**src/rtl/iiitb_vm_mp.sv**
```systemverilog
// Vending machine with multiple products: select a product, insert coins,
// get the product plus change, or cancel and get a refund. Each product has
// its own stock counter, and a product stays sold out until reset.
//
// Handshake: sel_valid is a single-cycle strobe. It is accepted only in IDLE
// with an in-range, in-stock selection. out and change_valid are one-cycle
// pulses. prod and change hold meaningful values only while those pulses are
// high, and are 0 otherwise.
module iiitb_vm_mp #(
  parameter int                         N_PROD     = 4,
  parameter int                         PRICE_W    = 4,
  parameter logic [N_PROD*PRICE_W-1:0]  PRICES     = {4'd6, 4'd5, 4'd4, 4'd3},
  parameter int                         STOCK_W    = 4,
  parameter int                         STOCK_INIT = 3,
  localparam int                        SEL_W      = (N_PROD > 1) ? $clog2(N_PROD) : 1,
  localparam int                        CW         = PRICE_W + 1
) (
  input  logic              clk,
  input  logic              rst,
  input  logic [1:0]        in,
  input  logic [SEL_W-1:0]  sel,
  input  logic              sel_valid,
  input  logic              cancel,
  output logic              out,
  output logic [SEL_W-1:0]  prod,
  output logic [CW-1:0]     change,
  output logic              change_valid,
  output logic              busy,
  output logic [CW-1:0]     credit,
  output logic [N_PROD-1:0] sold_out,
  output logic [1:0]        dbg_state
);

  localparam logic [1:0] S_IDLE    = 2'd0;
  localparam logic [1:0] S_COLLECT = 2'd1;
  localparam logic [1:0] S_VEND    = 2'd2;
  localparam logic [1:0] S_REFUND  = 2'd3;

  logic [1:0]         state_q, state_d;
  logic [CW-1:0]      credit_q, credit_d;
  logic [SEL_W-1:0]   sel_q, sel_d;
  logic [STOCK_W-1:0] stock_q [N_PROD];
  logic [STOCK_W-1:0] stock_d [N_PROD];

  logic [PRICE_W-1:0] price_sel;
  logic               sel_ok;
  logic [CW-1:0]      coin_val;
  logic [CW-1:0]      credit_nxt;

  // Look up the latched product's price, and check whether the incoming
  // selection is legal. An out-of-range sel matches no product, so it is
  // rejected without any explicit range compare.
  always_comb begin
    price_sel = '0;
    sel_ok    = 1'b0;
    for (int i = 0; i < N_PROD; i++) begin
      if (sel_q == SEL_W'(i)) price_sel = PRICES[i*PRICE_W +: PRICE_W];
      if ((sel == SEL_W'(i)) && (stock_q[i] != '0)) sel_ok = 1'b1;
    end
  end

  // Decode the coin into units: 5 -> 1, 10 -> 2, 20 -> 4.
  always_comb begin
    case (in)
      2'b01:   coin_val = CW'(1);
      2'b10:   coin_val = CW'(2);
      2'b11:   coin_val = CW'(4);
      default: coin_val = '0;
    endcase
    credit_nxt = credit_q + coin_val;
  end

  // Next-state logic for the FSM, credit, latched selection and stock.
  always_comb begin
    state_d  = state_q;
    credit_d = credit_q;
    sel_d    = sel_q;
    stock_d  = stock_q;
    case (state_q)
      S_IDLE: begin
        if (sel_valid && sel_ok) begin
          sel_d    = sel;
          credit_d = '0;
          state_d  = S_COLLECT;
        end
      end
      S_COLLECT: begin
        // A coin inserted in the same cycle as cancel is still credited,
        // so it is returned as part of the refund.
        credit_d = credit_nxt;
        if (cancel) begin
          state_d = S_REFUND;
        end else if (credit_nxt >= {1'b0, price_sel}) begin
          state_d = S_VEND;
        end
      end
      S_VEND: begin
        for (int i = 0; i < N_PROD; i++) begin
          if ((sel_q == SEL_W'(i)) && (stock_q[i] != '0)) begin
            stock_d[i] = stock_q[i] - STOCK_W'(1);
          end
        end
        credit_d = '0;
        state_d  = S_IDLE;
      end
      S_REFUND: begin
        credit_d = '0;
        state_d  = S_IDLE;
      end
      default: begin
        credit_d = '0;
        state_d  = S_IDLE;
      end
    endcase
  end

  // State registers. A synchronous reset drops any credit without a refund
  // and restocks every product.
  always_ff @(posedge clk) begin
    if (rst) begin
      state_q  <= S_IDLE;
      credit_q <= '0;
      sel_q    <= '0;
      for (int i = 0; i < N_PROD; i++) stock_q[i] <= STOCK_W'(STOCK_INIT);
    end else begin
      state_q  <= state_d;
      credit_q <= credit_d;
      sel_q    <= sel_d;
      for (int i = 0; i < N_PROD; i++) stock_q[i] <= stock_d[i];
    end
  end

  // Outputs are decoded from registers only, so no input reaches an output
  // combinationally.
  always_comb begin
    out          = (state_q == S_VEND);
    change_valid = (state_q == S_VEND) || (state_q == S_REFUND);
    prod         = (state_q == S_VEND) ? sel_q : '0;
    case (state_q)
      S_VEND:   change = credit_q - {1'b0, price_sel};
      S_REFUND: change = credit_q;
      default:  change = '0;
    endcase
    busy      = (state_q != S_IDLE);
    credit    = credit_q;
    dbg_state = state_q;
    for (int i = 0; i < N_PROD; i++) sold_out[i] = (stock_q[i] == '0);
  end

endmodule

```
**config.mk**
```make
export PLATFORM = asap7
export DESIGN_NAME = iiitb_vm_mp
export DESIGN_NICKNAME = d
export VERILOG_FILES = /design/src/rtl/iiitb_vm_mp.sv
export SDC_FILE = /design/constraint.sdc
export NUM_CORES = 1
export LEC_CHECK = 0
export ABC_CLOCK_PERIOD_IN_PS = 333
export BUFFER_PORTS_ARGS = -buffer_cell BUFx3_ASAP7_75t_R
export CAP_MARGIN = 20
export CORE_MARGIN = 1.5
export CORE_UTILIZATION = 52
export CORNER = TC
export CTS_CLUSTER_SIZE = 25
export DETAILED_ROUTE_END_ITERATION = 10
export PLACE_DENSITY = 0.87
export SLEW_MARGIN = 20
export SYNTH_ARGS = -nofsm -noshare
export SYNTH_HDL_FRONTEND = slang
export SYNTH_SLANG_ARGS = --single-unit
```
**constraint.sdc**
```tcl
# times in ps, capacitances in fF
create_clock -name clk -period 333 [get_ports clk]
set_input_delay 66.6 -clock clk [delete_from_list [all_inputs] [get_ports clk]]
set_output_delay 66.6 -clock clk [all_outputs]
set_load 0.5 [all_outputs]
```
==> results of run 1 <==
-- logic make-up (layout without fill, tap and decap cells) --
group,Yosys count,in the layout,synth area share (%)
compound gates,46,46,21.64
xor+xnor,15,15,9.379
fa+ha+maj,2,2,1.299
buf+inv,39,72,9.435
flops,25,25,28.25
simple gates,82,82,30.00
-- per-layer routing --
layer  vias to the layer above  part of all wire [%]  track usage [%]
M7                           -                     0                0
M6                           0                     0                0
M5                           0                   2.3            1.385
M4                          15                    11            2.109
M3                         114                    48            12.07
M2                        1000                    39            13.61
M1                         782                     -                -
-- how the worst min path moves through the flow --
stage | from | to | slack [ps] | depth (start not counted)
floorplan | stock_q[7] | stock_q[7] | 56 | 1
global placement | stock_q[7] | stock_q[7] | 59 | 1
detailed placement | stock_q[7] | stock_q[7] | 59 | 1
CTS | rst | credit[3] | 36 | 2
global route | rst | stock_q[2] | 33 | 2
finish | rst | credit[3] | 36 | 2
-- final cells by class --
type | count | share of cell area, %
inverters | 25 | 4.157
repair buffers | 43 | 12.57
flip-flops and latches | 25 | 24.17
multi-input cells | 145 | 53.31
well taps | 50 | 4.833
clock buffers | 4 | 0.9667
-- state kept, by name, indices dropped and copies added (netlist names) --
name and count:
dbg_state 2, credit 5, sel_q 2, stock_q 16
-- through the flow --
stage               setup slack (ps)  TNS (ps)  power [uW]
global placement               8.624         0       181.1
finish                        -49.60    -118.0       218.0
floorplan                     -11.52    -11.52       161.8
global route                  -61.47    -156.7       224.9
CTS                           -49.79    -119.6       216.8
detailed placement             1.150         0       181.7
-- placed cells by master, fill, tap and decap left out, drive strengths merged, types with 4 or more instances in the layout --
| cell type | synthesis | routed |
|---|---|---|
| AND2 | 11 | 11 |
| AND3 | 14 | 14 |
| AND4 | 11 | 11 |
| AO21 | 11 | 11 |
| AOI21 | 6 | 6 |
| BUF | 14 | 47 |
| DFFHQN | 25 | 25 |
| INV | 25 | 25 |
| NAND2 | 18 | 18 |
| NOR2 | 5 | 5 |
| OA21 | 8 | 8 |
| OA211 | 6 | 6 |
| OR2 | 6 | 6 |
| OR3 | 12 | 12 |
| XNOR2 | 11 | 11 |
| XOR2 | 4 | 4 |
-- report_power, final --
group          switching (uW)  leakage (uW)  internal (uW)  total, uW
registers                4.92       0.00544           93.1       98.1
clock network            26.1      0.000273           12.3       38.5
logic                    39.2        0.0241           42.3       81.5
-- what timing repair did --
action | 4_1_cts | 5_1_grt
setup endpoints to repair | 4 | 5
setup buffers | 1 | 1
endpoints found under the hold margin | 0 | 0
pin swaps | 2 | 3
gates resized for setup | 0 | 2
==> summary.md, run 1 <==
| Metric | Value |
|---|---|
| Detailed Route WL | 481 um |
| Length in cells of the worst reg-to-reg path | 8 |
| Cell type with the highest occurrence count on the critical path | XNOR2x2_ASAP7_75t_R |
| Final period util | 114.9% |
| X dimension of the die | 10.04 um |
| Register bit total from synthesis | 25 |
| Worst EP arrival | 316 ps |
| Clock transition at path regs | 41 ps |
| CP Capture Type | output pin |
| Final cell count without fillers | 292 |
| R2r startpoint | sel_q[0] |
| Num ports | 29 |
| DRC viols | 0 |
| Most common cell in the synthesized netlist | DFFHQNx1_ASAP7_75t_R |
| Crit path cell chain | XNOR2x2, FAx1, INVx1, MAJx2, AND3x1, XNOR2x2, AND2x2, BUFx3 |
| Startpoint types | flop |
| Reg area | 7.290 um^2 |
| # Max-Cap Violations | 0 |
| Setup WS post-layout | -49.60 ps |
| PortBufs | 28 |
| Post-route M2 wirelength | 189 um |
| Mapped Cells | 209 |
| Starting utilization of the core area | 54.46% |
| Ranking of synthesized cells by area | DFFHQNx1_ASAP7_75t_R, XNOR2x2_ASAP7_75t_R, NAND2x1_ASAP7_75t_R, AND3x1_ASAP7_75t_R, AND4x1_ASAP7_75t_R |
| Peak clock frequency supported by timing | 2.614 GHz |
| Synth Area per Inst | 0.1235 um^2 |
| Result of the run | complete, but fails checks |
| Number of vias per cell after detailed routing | 6.545 |
| Latest clock arrival within the worst-skew pair | 49 ps |
| Slew at the pin closest to its max-slew limit | 94.92 ps |
| Crit path kind | flop to output pin |
| Warning count from the yosys run | 1 |
| Violations in the final reports | negative setup slack |
| Top flip-flop cell by instance count after synthesis | DFFHQNx1_ASAP7_75t_R |
| Pin count of the biggest net entering global routing | 14 |
| Total number of cells along the worst setup path | 8 |
| Number of clock buffers inserted by TritonCTS | 3 |
| Slew Limit Headroom | 70.34% |
| Dpl cell area | 29.66 um^2 |
| Worst supply voltage drop on vdd | 0.002067 V |
| Maximum net fanout on the critical path | 3 |
| RSZ-0062 raised after global routing | true |
| Share of the synthesized area in the top cell type | 28.25% |
| Static leakage power | 0.02981 uW |
| Number of failing hold endpoints at the final stage | 0 |
| Minimum setup slack among reg-to-reg paths | 39 ps |
| H-Tree Level Count | 1 |
| Routed length on M4 | 51 um |
| Total via count in the routed design | 1911 |
| Capturing instance or port of the critical path | change[4] |
| Ys async rst share | 0% |
| Count of fill cells added during filler insertion | 247 |
| Power density normalized to cell area | 7227 mW/mm^2 |
| Final Net Count | 252 |
| Core footprint | 47.39 um^2 |
| FF-to-FF End | dbg_state[1] |
| Via count of the first global-routing pass | 1792 |
| CP max stage cell | DFFHQNx1_ASAP7_75t_R |
| Y dimension of the die | 10.04 um |
| CTS root buf | BUFx2_ASAP7_75t_R |
| Non-Filler Cell Area, Final | 30.17 um^2 |
| Clock tree from TritonCTS | built |
| Final estimated routing congestion in global placement | 0.5613 |
| Yosys top cell by area | DFFHQNx1_ASAP7_75t_R |
| Layout-stage area growth over the synthesis result | 16.89% |
| Net count of the mapped netlist | 218 |
| CP required | 266 ps |
| 1st-pass router iterations | 4 |
| Commonest cells in the synthesized netlist | DFFHQNx1_ASAP7_75t_R, INVx1_ASAP7_75t_R, NAND2x1_ASAP7_75t_R |
| Category of cells accounting for the largest share of critical-path delay | XOR/XNOR gates |
| Placed cell count | 286 |
| M3 routed WL | 229 um |
| Clock Skew | 4.169 ps |
| Number of rows created at floorplan | 25 |
| Placed wire-length estimate after detailed placement | 377.2 um |
| Number of nets still failing antenna checks after routing | 0 |
| Clock sink total | 25 |
| Share of synthesized area occupied by flip-flops and latches | 28.25% |
| Crit path largest cell delay | 67 ps |
| Worst hold margin | 35.59 ps |
| Number of buffers on the longest clock path | 2 |
| Total grt overflow | 0 |
| Path type of the worst min-delay path | input port to flop |
| First-pass GRT wire length | 806 um |
| Unique cell type count in the Yosys netlist | 39 |
| 1st-iter DRT viols | 37 |
| Die ar. | 100.9 um^2 |
| Crit path buffers/inverters | 2 |
| Tmin final | 382.6 ps |
| Number of endpoints failing setup at the final stage | 3 |
| Fraction of final layout cells sized beyond drive strength 1 | 43.80% |
| Total global-route track usage | 6.045% |
| Total area of multi-input combinational cells | 16.08 um^2 |
| Utilization of the core after routing | 63.66% |
| Hold-fix buffers, CTS | 0 |
| Final slew viol count | 0 |
| Diodes inserted | 0 |
| Synthesized cell area | 25.81 um^2 |
| Routed WL per cell | 1.647 um |
| Start point of the critical path | sel_q[0] |
Note: power is estimated with default switching activity, not from simulation.
==> run 2: changes to the inputs <==
--- a/config.mk
+++ b/config.mk
@@ -9,11 +9,11 @@
 export BUFFER_PORTS_ARGS = -buffer_cell BUFx3_ASAP7_75t_R
 export CAP_MARGIN = 20
 export CORE_MARGIN = 1.5
-export CORE_UTILIZATION = 52
+export CORE_UTILIZATION = 45
 export CORNER = TC
 export CTS_CLUSTER_SIZE = 25
 export DETAILED_ROUTE_END_ITERATION = 10
-export PLACE_DENSITY = 0.87
+export PLACE_DENSITY = 0.78
 export SLEW_MARGIN = 20
 export SYNTH_ARGS = -nofsm -noshare
 export SYNTH_HDL_FRONTEND = slang
==> run 2 against run 1 <==
Effect of this change: core utilization is 8.4 points lower; power grew 5.1%; combinational power is 0.6% lower; via count is 1.4% lower; die area increased by 11%; sequential cell count unchanged; clock power rose by 30%; first-iteration DRC count is 51% lower; the run still ends with negative setup slack unresolved.
==> summary.md, run 2 (synthesis gave the netlist of run 1 again) <==
| Metric | Value |
|---|---|
| Result of the run | complete, but fails checks |
| Violations in the final reports | negative setup slack |
| CTS root buf | BUFx2_ASAP7_75t_R |
| Power density normalized to cell area | 7529 mW/mm^2 |
| Highest-count cells in the layout ignoring fill and taps | BUFx3_ASAP7_75t_R, DFFHQNx1_ASAP7_75t_R, INVx1_ASAP7_75t_R |
| Number of failing hold endpoints at the final stage | 0 |
| M3 routed WL | 228 um |
| Y dimension of the die | 10.57 um |
| Startpoint of the tightest hold check path | rst |
| Tmin final | 383.0 ps |
| H-Tree Level Count | 1 |
| Clock sink total | 25 |
| Worst EP arrival | 316 ps |
| Core footprint | 55.11 um^2 |
| Worst hold margin | 32.72 ps |
| Post-route M2 wirelength | 203 um |
| Num ports | 29 |
| Diodes inserted | 0 |
| Number of nets still failing antenna checks after routing | 0 |
| R2r startpoint | sel_q[0] |
| Startpoint types | flop |
| Routing usage on M2 | 12.75% |
| Clock Skew | 5.465 ps |
| Final slew viol count | 0 |
| Final cell count without fillers | 296 |
| Non-Filler Cell Area, Final | 30.44 um^2 |
| Setup WS post-layout | -49.97 ps |
| Number of flip-flops under the largest register name | 16 |
| PortBufs | 28 |
| DRC viols | 0 |
| Number of clock buffers inserted by TritonCTS | 3 |
| Leading cell type in the layout, fill and taps excluded | BUFx3_ASAP7_75t_R |
| 1st-iter DRT viols | 18 |
| Total global-route track usage | 5.427% |
| Most Crowded Layer GR | M2 |
| Latest clock arrival within the worst-skew pair | 51 ps |
| Detailed Route WL | 482 um |
| Worst supply voltage drop on vdd | 0.001633 V |
| Start point of the critical path | sel_q[0] |
| Hold-fix buffers, CTS | 0 |
| Starting utilization of the core area | 46.83% |
| Crit path kind | flop to output pin |
| Routed length on M4 | 41 um |
| Pin count of the biggest net entering global routing | 15 |
| Slew at the pin closest to its max-slew limit | 99.54 ps |
| RSZ-0062 raised after global routing | true |
| Die ar. | 111.8 um^2 |
| Clock tree from TritonCTS | built |
| Fraction of final layout cells sized beyond drive strength 1 | 43.80% |
| Total grt overflow | 0 |
| Total via count in the routed design | 1884 |
| Placed cell count | 289 |
| Layout-stage area growth over the synthesis result | 17.96% |
| Maximum net fanout on the critical path | 4 |
| # Max-Cap Violations | 0 |
| Routed WL per cell | 1.628 um |
| Static leakage power | 0.03015 uW |
| Minimum setup slack among reg-to-reg paths | 27 ps |
| Dpl cell area | 29.68 um^2 |
| M4 Use GR | 1.597% |
| M3 usage in global routing | 10.64% |
| 1st-pass router iterations | 3 |
| Final period util | 115.0% |
| Largest reg by FF count | stock_q |
| First-pass GRT wire length | 803 um |
| Number of rows created at floorplan | 27 |
| Peak clock frequency supported by timing | 2.611 GHz |
| Via count of the first global-routing pass | 1774 |
| Clock transition at path regs | 45 ps |
| Number of buffers on the longest clock path | 2 |
| Final Net Count | 252 |
| Number of endpoints failing setup at the final stage | 3 |
| CP Capture Type | output pin |
| Placed wire-length estimate after detailed placement | 379.6 um |
| X dimension of the die | 10.57 um |
| Path type of the worst min-delay path | input port to flop |
| CP required | 266 ps |
| Power consumption | 229.2 uW |
| Slew Limit Headroom | 68.89% |
| Number of vias per cell after detailed routing | 6.365 |
| Final estimated routing congestion in global placement | 0.5428 |
-- run 2: repair_timing --
item                                    in CTS  in global routing
gates resized for setup                      2                  2
endpoints found under the setup margin       3                  5
pin swaps                                    0                  1
endpoints found under the hold margin        0                  0
setup buffers                                1                  3
-- run 2: area by class of cell --
cell class,instances,area (um^2)
Clock buffer,4,0.4228
Fill cell,320,24.67
Inverter,25,1.254
Multi-Input combinational cell,145,16.08
Sequential cell,25,7.290
Tap cell,54,1.575
Timing Repair Buffer,43,3.820
-- run 2: worst paths after layout --
check	endpoint	depth (start not counted)
worst max-delay path	change[4]	8
worst min-delay path	credit[3]	2
worst max register to register	dbg_state[1]	9
worst min register to register	stock_q[7]	1
-- run 2: worst max-delay path, stage by stage (launching register included) --
cell and delay [ps]:
DFFHQNx1_ASAP7_75t_R 69, XNOR2x2_ASAP7_75t_R 36, FAx1_ASAP7_75t_R 21, INVx1_ASAP7_75t_R 14, MAJx2_ASAP7_75t_R 25, AND3x1_ASAP7_75t_R 29
XNOR2x2_ASAP7_75t_R 37, AND2x2_ASAP7_75t_R 19, BUFx3_ASAP7_75t_R 16
-- run 2: metal layers --
layer	part of all wire (%)	vias to the layer above
M1	-	782
M4	8.5	13
M6	0	0
M5	1.7	0
M7	0	-
M3	47	88
M2	42	1001
-- run 2: where the power goes --
| part | internal (uW) | switching (uW) |
|---|---|---|
| sequential | 93.1 | 5.15 |
| clock | 21.9 | 28.0 |
| combinational | 42.6 | 38.3 |
| total | 158 | 71.5 |
-- run 2: stage by stage --
stage	TNS, ps	worst slack, ps	util [%]
after detailed placement	0	7.305	53.86
after global routing	-150.9	-60.59	55.24
after global placement	0	10.06	53.86
after floorplan	-11.52	-11.52	-
after CTS	-127.9	-51.46	54.87
final	-123.5	-49.97	55.24
==> run 3: changes to the inputs <==
--- a/config.mk
+++ b/config.mk
@@ -5,15 +5,15 @@
 export SDC_FILE = /design/constraint.sdc
 export NUM_CORES = 1
 export LEC_CHECK = 0
-export ABC_CLOCK_PERIOD_IN_PS = 333
+export ABC_CLOCK_PERIOD_IN_PS = 445
 export BUFFER_PORTS_ARGS = -buffer_cell BUFx3_ASAP7_75t_R
-export CAP_MARGIN = 20
+export CAP_MARGIN = 5
 export CORE_MARGIN = 1.5
 export CORE_UTILIZATION = 45
 export CORNER = TC
 export CTS_CLUSTER_SIZE = 25
 export DETAILED_ROUTE_END_ITERATION = 10
-export PLACE_DENSITY = 0.78
+export PLACE_DENSITY = 0.76
 export SLEW_MARGIN = 20
 export SYNTH_ARGS = -nofsm -noshare
 export SYNTH_HDL_FRONTEND = slang
==> constraint.sdc (replaced) <==
# times in ps, capacitances in fF
create_clock -name clk -period 445 [get_ports clk]
set_input_delay 89 -clock clk [delete_from_list [all_inputs] [get_ports clk]]
set_output_delay 89 -clock clk [all_outputs]
set_load 0.5 [all_outputs]
==> run 3 against run 2 <==
Effect of this change: via count shrank 1.2%; power shrank 27%; largest cell class unchanged; clock skew shrank 0.41 ps; non-clock buffer count shrank 12; routed wire length grew 0.83%; critical path type unchanged; the flow now finishes without violations.
==> summary.md, run 3 (synthesis gave the netlist of run 1 again) <==
| Metric | Value |
|---|---|
| Dpl cell area | 28.90 um^2 |
| H-Tree Level Count | 1 |
| Startpoint of the tightest hold check path | rst |
| Die ar. | 111.8 um^2 |
| Layout-stage area growth over the synthesis result | 13.61% |
| Leading cell type in the layout, fill and taps excluded | BUFx3_ASAP7_75t_R |
| CTS root buf | BUFx2_ASAP7_75t_R |
| Number of flip-flops under the largest register name | 16 |
| Largest reg by FF count | stock_q |
| Clock transition at path regs | 45 ps |
| Worst hold margin | 56.64 ps |
| 1st-pass router iterations | 2 |
| Routed WL per cell | 1.711 um |
| Power density normalized to cell area | 5671 mW/mm^2 |
| Clock tree from TritonCTS | built |
| Total via count in the routed design | 1861 |
| Final period util | 94.44% |
| CP required | 356 ps |
| Number of clock buffers inserted by TritonCTS | 3 |
| Static leakage power | 0.02804 uW |
| Y dimension of the die | 10.57 um |
| Clock sink total | 25 |
| FF-to-FF End | stock_q[10] |
| Pre-CTS setup slack | 88.57 ps |
| Count of fill cells added during filler insertion | 305 |
| Length in cells of the worst reg-to-reg path | 7 |
| Path type of the worst min-delay path | input port to flop |
| Final Net Count | 240 |
| Number of buffers on the longest clock path | 2 |
| Final slew viol count | 0 |
| Post-cts repair resize count | 0 |
| Clock Skew | 5.054 ps |
| Latest clock arrival within the worst-skew pair | 51 ps |
| CP max stage cell | DFFHQNx1_ASAP7_75t_R |
| Setup WS post-layout | 24.73 ps |
| Final estimated routing congestion in global placement | 0.5206 |
| Maximum net fanout on the critical path | 3 |
| Number of buffers inserted to repair setup after CTS | 0 |
| Setup TNS | 0 ps |
| X dimension of the die | 10.57 um |
| 1st-iter DRT viols | 32 |
| Minimum setup slack among reg-to-reg paths | 151 ps |
| Starting utilization of the core area | 46.83% |
| Detailed Route WL | 486 um |
| Tmin final | 420.3 ps |
| Cell type with the highest occurrence count on the critical path | XNOR2x2_ASAP7_75t_R |
| PortBufs | 28 |
| Pin count of the biggest net entering global routing | 15 |
| Startpoint types | flop |
| Non-Filler Cell Area, Final | 29.32 um^2 |
| Number of endpoints failing setup at the final stage | 0 |
| Number of failing hold endpoints at the final stage | 0 |
| CP Capture Type | output pin |
| Crit path cell chain | XNOR2x2, FAx1, INVx1, MAJx2, AND3x1, XNOR2x2, AND2x2, BUFx3 |
| RSZ-0062 raised after global routing | false |
| Worst Hold Path EP | credit[4] |
| Crit path largest cell delay | 68 ps |
| First-pass GRT wire length | 787 um |
| Worst supply voltage drop on vdd | 0.001937 V |
| Slew at the pin closest to its max-slew limit | 123.6 ps |
| Num ports | 29 |
| Number of vias per cell after detailed routing | 6.553 |
| Total global-route track usage | 5.349% |
| Via count of the first global-routing pass | 1695 |
| Placed wire-length estimate after detailed placement | 370.9 um |
| Number of nets still failing antenna checks after routing | 0 |
| Number of rows created at floorplan | 27 |
| Result of the run | finished clean |
| Core footprint | 55.11 um^2 |
| Diodes inserted | 0 |
| Total grt overflow | 0 |
| DRC viols | 0 |
| Highest-count cells in the layout ignoring fill and taps | BUFx3_ASAP7_75t_R, DFFHQNx1_ASAP7_75t_R, INVx1_ASAP7_75t_R |
| Fraction of final layout cells sized beyond drive strength 1 | 40.43% |
| Peak clock frequency supported by timing | 2.379 GHz |
| R2r startpoint | sel_q[0] |
| Crit path kind | flop to output pin |
| Hold path cells | 2 |
| # Max-Cap Violations | 0 |
| Worst EP arrival | 331 ps |
| Slew Limit Headroom | 61.38% |
| Hold-fix buffers, CTS | 0 |
## run 3: worst max-delay path, delay by kind of cell (launching register included)
kind,cells,cell delay [ps]
flops,1,68
buf+inv,2,35
xor+xnor,2,74
simple gates,2,48
fa+ha+maj,2,55
## run 3: where the power goes
part	internal, uW	switching, uW
Clock	16.4	21.0
Combinational	27.5	26.1
Sequential	69.7	5.49
## run 3: metrics by stage
stage | util, % | power [uW] | cells
global placement | 52.43 | 131.7 | 280
detailed placement | 52.43 | 132.0 | 280
floorplan | - | 121.0 | 209
global route | 53.20 | 171.5 | 284
finish | 53.20 | 166.3 | 284
CTS | 53.20 | 166.9 | 284
## run 3: final cells by class
class,count,area (um^2),share of cell area [%]
repair buffers,31,2.712,9.249
flip-flops and latches,25,7.290,24.86
inverters,25,1.239,4.227
well taps,54,1.575,5.370
clock buffers,4,0.4228,1.442
multi-input cells,145,16.08,54.85
## run 3: how the worst max path moves through the flow
stage | to | from | cells past startpoint
global placement | change[4] | sel_q[0] | 8
finish | change[4] | sel_q[0] | 8
CTS | change[4] | sel_q[0] | 8
floorplan | change[4] | sel_q[0] | 8
detailed placement | change[4] | sel_q[0] | 8
global route | change[4] | sel_q[0] | 8
## run 3: metal layers
metal | vias up | wire length (um) | track usage, %
M5 | 0 | 11 | 1.426
M7 | - | 0 | 0
M4 | 12 | 45 | 1.742
M3 | 89 | 218 | 9.611
M1 | 759 | - | -
M2 | 1001 | 211 | 13.21
M6 | 0 | 0 | 0
